### config.mk
export PLATFORM = ihp-sg13g2
export DESIGN_NAME = ddr_tx_serializer
export DESIGN_NICKNAME = d
export VERILOG_FILES = /design/src/rtl/ddr_tx_serializer.sv
export SDC_FILE = /design/constraint.sdc
export NUM_CORES = 1
export LEC_CHECK = 0
export BUFFER_PORTS_ARGS = -buffer_cell sg13g2_buf_2
export CORE_MARGIN = 20
export CORE_UTILIZATION = 35
export DETAILED_ROUTE_END_ITERATION = 12
export PLACE_DENSITY = 0.55
export SLEW_MARGIN = 40
export SYNTH_ARGS = -nofsm -noshare
export SYNTH_HDL_FRONTEND = slang
export SYNTH_SLANG_ARGS = --single-unit
### constraint.sdc
create_clock -name i_sys_clk -period 1.35 [get_ports i_sys_clk]
set_input_delay 0.2025 -clock i_sys_clk [delete_from_list [all_inputs] [get_ports i_sys_clk]]
set_output_delay 0.2025 -clock i_sys_clk [all_outputs]
set_load 0.005 [all_outputs]
### src/rtl/ddr_tx_serializer.sv
// rtl/ddr_tx_serializer.sv - 20-bit framed word serializer, one bit per SCL edge
// Frame is {preamble, data, odd-bit parity, inverted even-bit parity}, sent MSB first.
module ddr_tx_serializer (
  input  logic        i_sys_clk,
  input  logic        i_rst_n,
  input  logic        i_ser_en,
  input  logic        i_scl_pos_edge,
  input  logic        i_scl_neg_edge,
  input  logic        i_ser_valid,
  input  logic [1:0]  i_ser_preamble,
  input  logic [15:0] i_ser_data,
  output logic        o_ser_ready,
  output logic        o_ser_sdo,
  output logic        o_ser_busy,
  output logic        o_ser_word_done,
  output logic [4:0]  o_ser_bit_idx
);

  typedef enum logic {IDLE, SHIFT} state_t;

  state_t      state_q, state_d;
  logic        hold_valid_q, hold_valid_d;
  logic [19:0] hold_frame_q, hold_frame_d;
  logic [19:0] shift_q, shift_d;
  logic [4:0]  bit_idx_q, bit_idx_d;
  logic        sdo_q, sdo_d;
  logic        done_q, done_d;

  logic [19:0] new_frame;
  logic        scl_edge;
  logic        last_bit;
  logic        accept;

  assign new_frame = {i_ser_preamble, i_ser_data,
                      ^(i_ser_data & 16'hAAAA), ~^(i_ser_data & 16'h5555)};
  assign scl_edge  = i_scl_pos_edge | i_scl_neg_edge;
  assign last_bit  = (state_q == SHIFT) && scl_edge && (bit_idx_q == 5'd19);
  assign accept    = i_ser_valid && o_ser_ready;

  always_comb begin
    state_d      = state_q;
    hold_valid_d = hold_valid_q;
    hold_frame_d = hold_frame_q;
    shift_d      = shift_q;
    bit_idx_d    = bit_idx_q;
    sdo_d        = sdo_q;
    done_d       = 1'b0;

    if (!i_ser_en) begin
      state_d      = IDLE;
      hold_valid_d = 1'b0;
      bit_idx_d    = 5'd0;
      sdo_d        = 1'b1;
    end else begin
      if (state_q == SHIFT && scl_edge) begin
        sdo_d     = shift_q[19];
        shift_d   = {shift_q[18:0], 1'b0};
        bit_idx_d = bit_idx_q + 5'd1;
        if (last_bit) begin
          done_d    = 1'b1;
          bit_idx_d = 5'd0;
          if (hold_valid_q) begin
            shift_d      = hold_frame_q;
            hold_valid_d = 1'b0;
          end else begin
            state_d = IDLE;
          end
        end
      end
      // A word arriving as the shifter empties goes straight in, so there is no gap.
      if (accept) begin
        if (state_q == IDLE || (last_bit && !hold_valid_q)) begin
          shift_d = new_frame;
          state_d = SHIFT;
        end else begin
          hold_frame_d = new_frame;
          hold_valid_d = 1'b1;
        end
      end
    end
  end

  always_ff @(posedge i_sys_clk or negedge i_rst_n) begin
    if (!i_rst_n) begin
      state_q      <= IDLE;
      hold_valid_q <= 1'b0;
      hold_frame_q <= 20'd0;
      shift_q      <= 20'd0;
      bit_idx_q    <= 5'd0;
      sdo_q        <= 1'b1;
      done_q       <= 1'b0;
    end else begin
      state_q      <= state_d;
      hold_valid_q <= hold_valid_d;
      hold_frame_q <= hold_frame_d;
      shift_q      <= shift_d;
      bit_idx_q    <= bit_idx_d;
      sdo_q        <= sdo_d;
      done_q       <= done_d;
    end
  end

  assign o_ser_ready     = i_ser_en && !hold_valid_q;
  assign o_ser_sdo       = sdo_q;
  assign o_ser_busy      = (state_q == SHIFT);
  assign o_ser_word_done = done_q;
  assign o_ser_bit_idx   = bit_idx_q;

endmodule

==> results.py, run 1 <==
metrics = {
    "status": {
        "outcome": "completed",
    },
    "timing": {
        "whs_ns": 0.160,
        "period_share": 0.925,
        "fmax_mhz": 801,
        "rsz0062_at_grt": "no",
        "drv_fanout": 0,
        "slew_violations": 0,
        "maxSlewHeadroom": 0.898,
        "tightest_slew_ns": 0.256,
        "timing_hold_violations_final": 0,
        "period_minus_slack_ns": 1.25,
        "post-route-worst-setup-slack_ns": 0.102,
        "finalClockSkew_ns": 0.00652,
        "setup-tns-final_ns": 0,
        "final-setup-viol-count": 0,
    },
    "power": {
        "clockPowerShare": 0.167,
        "p_leak_nw": 477,
        "switching_share": 0.194,
        "pwr-share-comb": 0.138,
        "p_total_mw": 3.61,
        "power_density_mw_per_mm2": 716,
        "power.internal_mw": 2.91,
        "power.switching_mw": 0.700,
        "ir_worst_vdd_mv": 6.96,
        "seqPwrFrac": 0.696,
    },
    "finish": {
        "syn2layout_area_growth_pct": 12.1,
        "mostFrequentLayoutCell": "dfrbpq_1",
        "utilization": 0.408,
        "fillers": 794,
        "regArea_mm2": 0.00240,
        "nets": 337,
        "drive_gt1_frac": 0.176,
        "antenna_cells": 0,
        "most-common-layout-cells": "dfrbpq_1 (49), buf_2 (43), a21oi_1 (42), inv_1 (30), o21ai_1 (26)",
        "multiInputGateArea_mm2": 0.00176,
    },
    "routing": {
        "wl_metal2_mm": 4.27,
        "drtIter0Drc": 113,
        "wl_metal3_mm": 4.03,
        "routed_wl_mm": 8.40,
        "avgRoutedWirePerCell_um": 26.4,
        "highest_layer": "Metal4",
        "ant_nets": 0,
        "wl_metal4_um": 94,
        "viasPerCell": 6.19,
        "vias": 1967,
        "drtPass1Iterations": 4,
        "drc_errors": 0,
    },
    "setup_path": {
        "crit_required_ns": 1.46,
        "cp.arrival_ns": 1.36,
        "end_kind": "register",
        "crit_fanout": 7,
        "r2r_setup_slack_ns": 0.10,
        "path_cells": "nand2b_1, or4_1, a21oi_1, buf_1, a22oi_1, o21ai_1",
        "slowest_stage": "or4_1",
        "slowest_delay_ns": 0.25,
        "start_kind": "register",
        "worst-setup-path-type": "register to register",
    },
    "floorplanning": {
        "start_util": 0.364,
        "die-area_mm2": 0.0235,
        "die-width_um": 153,
        "io_pins": 33,
        "taps": 0,
        "die_y_um": 153,
        "core_mm2": 0.0124,
        "rows": 29,
    },
    "logic_synthesis": {
        "synth_comb_area_leader": "compound AO/OA/AOI/OAI gates",
        "yosysTopAreaCellShare": 0.533,
        "synthCells": 250,
        "synth.area.mux_share": 0.0725,
        "yosys_warnings": 1,
        "synthSimpleGateAreaFrac": 0.0774,
        "synth_nets": 274,
        "synth-seq-cells": 49,
        "synth-seq-area-share": 0.533,
        "syn_area_per_cell_um2": 18.0,
        "synth_top_cell_by_area": "dfrbpq_1",
        "synth_area_leaders": "dfrbpq_1 (53%), a21oi_1 (8.5%), mux2_1 (7.3%)",
        "synthXorXnorAreaFrac": 0.0548,
        "synth.distinct_cells": 27,
        "synth_compound_area_frac": 0.186,
        "syn_area_mm2": 0.00450,
    },
    "run": {
        "cap_violations": 0,
    },
    "clocking": {
        "clk_pin_slew_worst_paths_ns": 0.05,
        "cts_root_buf": "buf_4",
        "insertion_delay_ns": 0.24,
        "cts_tree": "done",
        "cts_buffer_depth": 2,
        "cts_resized": 0,
        "cts_setup_buffers": 0,
        "clkSinkCount": 49,
        "cts_buffers": 9,
        "htreeDepth": 3,
        "postCtsHoldBufs": 0,
    },
    "place": {
        "portBuffers": 32,
        "pre_cts_ws_ns": 0.0311,
        "hpwl_mm": 6.25,
        "finalWeightedCongestion": 0.503,
    },
    "global_route": {
        "overflow": 0,
        "antenna_found_initial": 0,
        "grt_pass1_wl_mm": 13.3,
        "grt.total_usage": 0.0502,
        "grt_pass1_vias": 2115,
        "grt_max_degree": 9,
    },
    "hold_path": {
        "hold_path_class": "primary input to register",
    },
}
layer usage:
metal / global-route usage / vias to the layer above
Metal1: - / 1039
Metal2: 0.120 / 911
Metal3: 0.0851 / 17
Metal4: 0 / 0
Metal5: 0 / -
final timing paths:
check | from | to | cells past startpoint
min | i_ser_preamble[1] | hold_frame_q[19]$_DFFE_PN0P_ | 2
min reg2reg | hold_frame_q[1]$_DFFE_PN0P_ | hold_frame_q[1]$_DFFE_PN0P_ | 2
max | o_ser_bit_idx[4]$_DFFE_PN0P_ | shift_q[15]$_DFFE_PN0P_ | 6
max reg2reg | o_ser_bit_idx[4]$_DFFE_PN0P_ | shift_q[15]$_DFFE_PN0P_ | 6
max in group asynchronous | i_rst_n | shift_q[19]$_DFFE_PN0P_ | 3
min in group asynchronous | i_rst_n | shift_q[5]$_DFFE_PN0P_ | 1
cells in the mapped netlist, drive strengths merged:
master / number
dfrbpq: 49
a21oi: 42
o21ai: 26
inv: 23
a22oi: 19
mux2: 18
buf: 17
xnor2: 16
nand2: 9
nor2: 9
nand2b: 6
and2: 3
nand4: 3
nor4: 2
a221oi: 1
nand3b: 1
nor2b: 1
nor3: 1
or2: 1
or3: 1
or4: 1
xor2: 1
critical path, delay by kind of cell, from the launching register on:
kind,cells,cell delay [ns]
AOI/OAI and AO/OA,3,0.32
buffers and inverters,1,0.22
and+or+nand+nor,2,0.39
DFF,1,0.21
through the flow:
step	std cells	area [µm²]
detailed placement	302	4880
global placement	302	4880
CTS	318	5050
floorplan	250	4500
finish	318	5050
global route	318	5050
area by class of cell:
class,instances,share of cell area
flip-flops and latches,49,0.476
clock inverters,7,0.00755
multi-input cells,161,0.349
inverters,23,0.0248
clock buffers,9,0.0259
repair buffers,69,0.118
kinds of logic after synthesis:
kind of cell	Yosys count
AOI/OAI and AO/OA	88
xor gates and xnor gates	17
buffers and inverters	40
DFF	49
muxes	18
and+or+nand+nor	38
flip-flops by register name, summed over array words and instances (netlist names):
name	flops
hold_frame_q	20
hold_valid_q	1
o_ser_bit_idx	5
o_ser_busy	1
o_ser_sdo	1
o_ser_word_done	1
shift_q	20
power groups by stage:
stage,combinational [mW],sequential [mW],clock [mW]
floorplan,0.363,2.51,0
global placement,0.491,2.54,0
detailed placement,0.501,2.54,0
CTS,0.501,2.52,0.628
global route,0.570,2.54,0.680
finish,0.497,2.51,0.603
Power figures use the tool's default switching activity.
==> inputs of run 2 (changes only) <==
--- a/config.mk
+++ b/config.mk
@@ -7,10 +7,12 @@
 export LEC_CHECK = 0
 export BUFFER_PORTS_ARGS = -buffer_cell sg13g2_buf_2
 export CORE_MARGIN = 20
-export CORE_UTILIZATION = 35
+export CORE_UTILIZATION = 45
 export DETAILED_ROUTE_END_ITERATION = 12
-export PLACE_DENSITY = 0.55
+export GPL_TIMING_DRIVEN = 0
+export PLACE_DENSITY = 0.68
 export SLEW_MARGIN = 40
 export SYNTH_ARGS = -nofsm -noshare
 export SYNTH_HDL_FRONTEND = slang
 export SYNTH_SLANG_ARGS = --single-unit
+export TNS_END_PERCENT = 10
==> run 2 against run 1 <==
Effect of this change:
- setup slack got worse by 0.069 ns
- sequential cell count unchanged
- die area decreased by 17%
- clock-buffer cell count unchanged
- cell count increased by 4.7%
- sequential power about the same
- clock power decreased by 1%
- non-clock buffer count increased by 15
==> results.py, run 2 (same netlist as run 1, synthesis figures left out) <==
metrics = {
    "hold_path": {
        "holdPathEnd": "hold_frame_q[18]$_DFFE_PN0P_",
        "worstHoldStart": "i_ser_preamble[0]",
        "hold_path_class": "primary input to register",
        "hold_depth": 2,
    },
    "place": {
        "hpwl_mm": 6.21,
        "finalWeightedCongestion": 0.485,
        "portBuffers": 32,
    },
    "setup_path": {
        "path_buf_inv": 5,
        "crit_family": "buffers and inverters",
        "crit_required_ns": 1.47,
        "crit_fanout": 8,
        "end_kind": "register",
        "slowest_delay_ns": 0.25,
        "path_cells": "o21ai_1, buf_2, buf_8, or4_1, nand4_1, buf_4, buf_8, buf_4, mux2_1",
        "crit_cells": 9,
        "start_kind": "register",
        "cp.arrival_ns": 1.43,
        "slowest_stage": "or4_1",
        "rr_worst_depth": 9,
        "worst-setup-path-type": "register to register",
        "r2r_setup_slack_ns": 0.03,
        "r2r-start": "o_ser_busy$_DFF_PN0_",
        "r2r_end": "hold_frame_q[10]$_DFFE_PN0P_",
    },
    "clocking": {
        "cts_tree": "done",
        "clk_pin_slew_worst_paths_ns": 0.05,
        "htreeDepth": 3,
        "insertion_delay_ns": 0.23,
        "clkSinkCount": 49,
        "cts_buffer_depth": 2,
        "postCtsHoldBufs": 0,
        "cts_buffers": 9,
        "cts_root_buf": "buf_4",
    },
    "routing": {
        "wl_metal3_mm": 3.81,
        "ant_nets": 0,
        "avgRoutedWirePerCell_um": 25.5,
        "wl_metal2_mm": 4.49,
        "drc_errors": 0,
        "routed_wl_mm": 8.50,
        "viasPerCell": 6.21,
        "drtPass1Iterations": 4,
        "wl_metal4_um": 192,
        "vias": 2069,
        "drtIter0Drc": 144,
    },
    "power": {
        "p_leak_nw": 286,
        "p_total_mw": 3.65,
        "ir_worst_vdd_mv": 9.34,
        "power_density_mw_per_mm2": 677,
    },
    "finish": {
        "multiInputGateArea_mm2": 0.00179,
        "most-common-layout-cells": "dfrbpq_1 (45), buf_2 (44), a21oi_1 (40), inv_1 (30), o21ai_1 (26)",
        "mostFrequentLayoutCell": "dfrbpq_1",
        "nets": 352,
        "syn2layout_area_growth_pct": 19.5,
        "drive_gt1_frac": 0.243,
        "antenna_cells": 0,
        "fillers": 515,
        "utilization": 0.571,
        "regArea_mm2": 0.00241,
    },
    "floorplanning": {
        "rows": 25,
        "die-area_mm2": 0.0196,
        "start_util": 0.477,
        "die-width_um": 140,
        "taps": 0,
        "die_y_um": 140,
        "io_pins": 33,
        "core_mm2": 0.00943,
    },
    "timing": {
        "period_minus_slack_ns": 1.32,
        "maxSlewHeadroom": 0.905,
        "slew_violations": 0,
        "finalClockSkew_ns": 0.00426,
        "fmax_mhz": 759,
        "period_share": 0.976,
        "final-setup-viol-count": 0,
        "drv_fanout": 0,
        "timing_hold_violations_final": 0,
        "tightest_slew_ns": 0.237,
    },
    "global_route": {
        "antenna_found_initial": 0,
        "grt_pass1_wl_mm": 13.2,
        "grt_pass1_vias": 2196,
        "overflow": 0,
        "grt.total_usage": 0.0597,
        "grt_max_degree": 9,
    },
    "run": {
        "cap_violations": 0,
    },
    "status": {
        "outcome": "completed",
    },
}
[run 2: stage by stage]
step	setup slack, ns	cells	setup TNS, ns	hold WS (ns)	instance area, µm²
final	0.0328	333	0	0.171	5380
after global routing	-0.0183	333	-0.0571	0.143	5380
after CTS	0.00597	326	0	0.159	5230
after detailed placement	-0.423	306	-8.08	0.279	4970
after global placement	0.0739	282	0	0.274	4790
after floorplan	0.233	250	0	0.263	4500
[run 2: per-layer routing]
| layer | track usage | vias up | part of all wire |
|---|---|---|---|
| Metal2 | 0.151 | 967 | 0.53 |
| Metal4 | 0 | 0 | 0.023 |
| Metal1 | - | 1067 | - |
| Metal5 | 0 | - | 0 |
| Metal3 | 0.0943 | 35 | 0.45 |
[run 2: worst max-delay path by stage]
stage	start	to	slack [ns]
after floorplan	o_ser_bit_idx[3]$_DFFE_PN0P_	hold_frame_q[18]$_DFFE_PN0P_	0.23
after global placement	i_ser_en	shift_q[14]$_DFFE_PN0P_	0.07
after detailed placement	i_scl_pos_edge	shift_q[15]$_DFFE_PN0P_	-0.42
after CTS	o_ser_busy$_DFF_PN0_	shift_q[15]$_DFFE_PN0P_	0.006
after global routing	o_ser_busy$_DFF_PN0_	hold_frame_q[10]$_DFFE_PN0P_	-0.02
final	o_ser_busy$_DFF_PN0_	hold_frame_q[10]$_DFFE_PN0P_	0.03
[run 2: timing repair]
action	4_1_cts	5_1_grt
pin swaps	4	9
setup endpoints to repair	32	30
cloned	0	0
setup buffers	4	8
resized for setup	19	20
[run 2: report_power, final]
part           switching (mW)  internal [mW]
Clock                   0.332          0.261
Combinational           0.264          0.272
Sequential              0.111           2.41
[run 2: area by class of cell]
cell class                      count  area share
Timing Repair Buffer               68       0.126
Inverter                           23      0.0233
Multi-Input combinational cell    161       0.333
Clock buffer                        9      0.0243
Buffer                             16      0.0391
Clock inverter                      7     0.00708
Sequential cell                    49       0.447
==> inputs of run 3 (changes only) <==
--- a/config.mk
+++ b/config.mk
@@ -5,12 +5,13 @@
 export SDC_FILE = /design/constraint.sdc
 export NUM_CORES = 1
 export LEC_CHECK = 0
+export ABC_AREA = 1
 export BUFFER_PORTS_ARGS = -buffer_cell sg13g2_buf_2
 export CORE_MARGIN = 20
 export CORE_UTILIZATION = 45
 export DETAILED_ROUTE_END_ITERATION = 12
 export GPL_TIMING_DRIVEN = 0
-export PLACE_DENSITY = 0.68
+export PLACE_DENSITY = 0.66
 export SLEW_MARGIN = 40
 export SYNTH_ARGS = -nofsm -noshare
 export SYNTH_HDL_FRONTEND = slang
==> run 3 against run 2 <==
Effect of this change:
- register-to-register slack better by 0.05 ns
- non-clock buffer count is 15 higher
- sequential cell count stayed put
- fmax is 4.0% higher
- critical endpoint is now shift_q[12]$_DFFE_PN0P_
- global-route usage is 1.5 points higher
- highest routed layer unchanged
- largest power group unchanged
- wire length is 47% higher
- clock-buffer cell count stayed put
- synthesized cell count is 78% higher
==> results.py, run 3 <==
metrics = {
    "routing": {
        "avgRoutedWirePerCell_um": 23.5,
        "routed_wl_mm": 12.5,
        "ant_nets": 0,
        "vias": 3163,
        "viasPerCell": 5.93,
        "drtPass1Iterations": 5,
        "drc_errors": 0,
        "drtIter0Drc": 183,
    },
    "timing": {
        "maxSlewHeadroom": 0.903,
        "drv_fanout": 0,
        "finalClockSkew_ns": 0.00685,
        "period_share": 0.938,
        "timing_hold_violations_final": 0,
        "post-route-worst-setup-slack_ns": 0.0833,
        "tightest_slew_ns": 0.244,
        "rsz0062_at_grt": "yes",
        "final-setup-viol-count": 0,
        "slew_violations": 0,
        "setup-tns-final_ns": 0,
        "fmax_mhz": 789,
        "period_minus_slack_ns": 1.27,
    },
    "finish": {
        "fin_area_mm2": 0.00653,
        "most-common-layout-cells": "nand2_1 (134), inv_1 (71), buf_2 (50), dfrbpq_1 (46), a21oi_1 (39)",
        "antenna_cells": 0,
        "syn2layout_area_growth_pct": 16.5,
        "nets": 552,
        "drive_gt1_frac": 0.158,
        "mostFrequentLayoutCell": "nand2_1",
    },
    "power": {
        "p_total_mw": 3.89,
        "clockPowerShare": 0.155,
        "seqPwrFrac": 0.637,
        "power_density_mw_per_mm2": 596,
        "p_leak_nw": 351,
        "power.switching_mw": 0.919,
        "ir_worst_vdd_mv": 6.56,
        "pwr-share-comb": 0.208,
        "switching_share": 0.236,
        "power.internal_mw": 2.97,
    },
    "floorplanning": {
        "taps": 0,
        "io_pins": 33,
        "die-area_mm2": 0.0230,
        "die-width_um": 152,
        "die_y_um": 152,
        "core_mm2": 0.0118,
        "rows": 28,
        "start_util": 0.476,
    },
    "clocking": {
        "clk_pin_slew_worst_paths_ns": 0.05,
        "clkSinkCount": 49,
        "cts_buffer_depth": 2,
        "cts_buffers": 9,
        "insertion_delay_ns": 0.24,
        "htreeDepth": 3,
        "cts_root_buf": "buf_4",
        "cts_tree": "done",
    },
    "logic_synthesis": {
        "synth_top_cell_by_area": "dfrbpq_1",
        "synth-seq-area-share": 0.428,
        "netlist_top_cells_count": "nand2_1 (137), inv_1 (64), dfrbpq_1 (49)",
        "ys.flop_type": "dfrbpq_1",
        "synth.distinct_cells": 20,
        "synth_nets": 470,
        "syn_area_mm2": 0.00560,
        "synth_area_leaders": "dfrbpq_1 (43%), nand2_1 (18%), a21oi_1 (6.5%)",
        "synth-seq-cells": 49,
        "synthCells": 446,
        "yosysMostFrequentCell": "nand2_1",
        "yosysTopAreaCellShare": 0.428,
        "syn_area_per_cell_um2": 12.6,
        "yosys_warnings": 1,
    },
    "setup_path": {
        "worst-setup-path-type": "register to register",
        "end_kind": "register",
        "cp.arrival_ns": 1.39,
        "start_kind": "register",
        "crit_fanout": 8,
        "crit_required_ns": 1.47,
    },
    "place": {
        "portBuffers": 31,
        "place_area_mm2": 0.00613,
        "finalWeightedCongestion": 0.517,
        "hpwl_mm": 9.87,
        "pre_cts_ws_ns": -0.304,
    },
    "run": {
        "cap_violations": 0,
    },
    "global_route": {
        "grt_pass1_wl_mm": 19.4,
        "grt_pass1_vias": 3068,
        "grt_max_degree": 9,
        "antenna_found_initial": 0,
        "grt.total_usage": 0.0742,
        "overflow": 0,
    },
    "hold_path": {
        "hold_path_class": "primary input to register",
    },
    "status": {
        "outcome": "completed",
    },
}
==> run 3: cell types whose count changed in the layout (fill, tap and decap cells not counted), moves of 17 or more <==
cell | previous run | this run
nor2_1 | 8 | 30
nand3_1 | 0 | 25
mux2_1 | 18 | 0
inv_1 | 30 | 71
nand4_1 | 3 | 20
nand2_1 | 7 | 134
a22oi_1 | 19 | 0
==> run 3: timing repair <==
action | CTS | global route
hold buffers | 0 | 0
setup buffers | 1 | 6
pin swaps | 2 | 5
endpoints found under the setup margin | 39 | 38
resized for setup | 14 | 36
==> run 3: final timing paths <==
path	startpoint	end	slack (ns)	depth (start not counted)
setup / recovery	hold_valid_q$_DFF_PN0_	shift_q[12]$_DFFE_PN0P_	0.08	9
hold / removal	i_ser_valid	o_ser_busy$_DFF_PN0_	0.15	3
setup reg to reg	hold_valid_q$_DFF_PN0_	shift_q[12]$_DFFE_PN0P_	0.08	9
hold reg to reg	hold_frame_q[6]$_DFFE_PN0P_	hold_frame_q[6]$_DFFE_PN0P_	0.29	2
max in group asynchronous	i_rst_n	hold_frame_q[3]$_DFFE_PN0P_	0.63	3
min in group asynchronous	i_rst_n	shift_q[19]$_DFFE_PN0P_	0.34	2
==> run 3: through the flow <==
| step | hold WS [ns] | instances | utilization |
|---|---|---|---|
| after global placement | 0.276 | 477 | 0.499 |
| after global routing | 0.125 | 533 | 0.554 |
| after floorplan | 0.266 | 446 | - |
| after detailed placement | 0.280 | 511 | 0.520 |
| after CTS | 0.147 | 528 | 0.538 |
| final | 0.154 | 533 | 0.554 |
==> run 3: worst max-delay path, cell delays in order (launching register included) <==
cell and delay (ns):
dfrbpq_1 0.23, buf_1 0.12, buf_2 0.15, buf_1 0.14, buf_2 0.15, nand4_1 0.12
nand3_1 0.07, nand2_1 0.08, nand2_1 0.05, nand2_1 0.05
==> run 3: power groups by stage <==
stage | clock (mW) | sequential (mW) | combinational, mW
2_1_floorplan | 0 | 2.48 | 0.523
3_3_place_gp | 0 | 2.50 | 0.699
3_5_place_dp | 0 | 2.50 | 0.755
4_1_cts | 0.625 | 2.48 | 0.768
5_1_grt | 0.682 | 2.50 | 0.914
6_report | 0.605 | 2.48 | 0.809
==> run 3: layout make-up <==
cell class	instances	area (µm²)
multi-input combinational	304	2620
sequential	49	2410
clock inverter	7	38.1
buffer	27	240
fill	709	5250
inverter	65	359
clock buffer	9	131
timing repair buffer	72	735
==> run 3: logic make-up (layout without fill, tap and decap cells) <==
family	count (synthesis)	in the layout	synth area share
compound gates	66	66	0.108
flops	49	49	0.428
buf+inv	93	180	0.107
simple gates	219	219	0.308
xor+xnor	19	19	0.0492
==> run 3: routing by layer <==
layer   vias up  routed length (µm)  global-route usage
Metal4        0                 756             0.00178
Metal1     1611                   -                   -
Metal5        -                   0                   0
Metal2     1426                6120               0.184
Metal3      126                5640               0.119
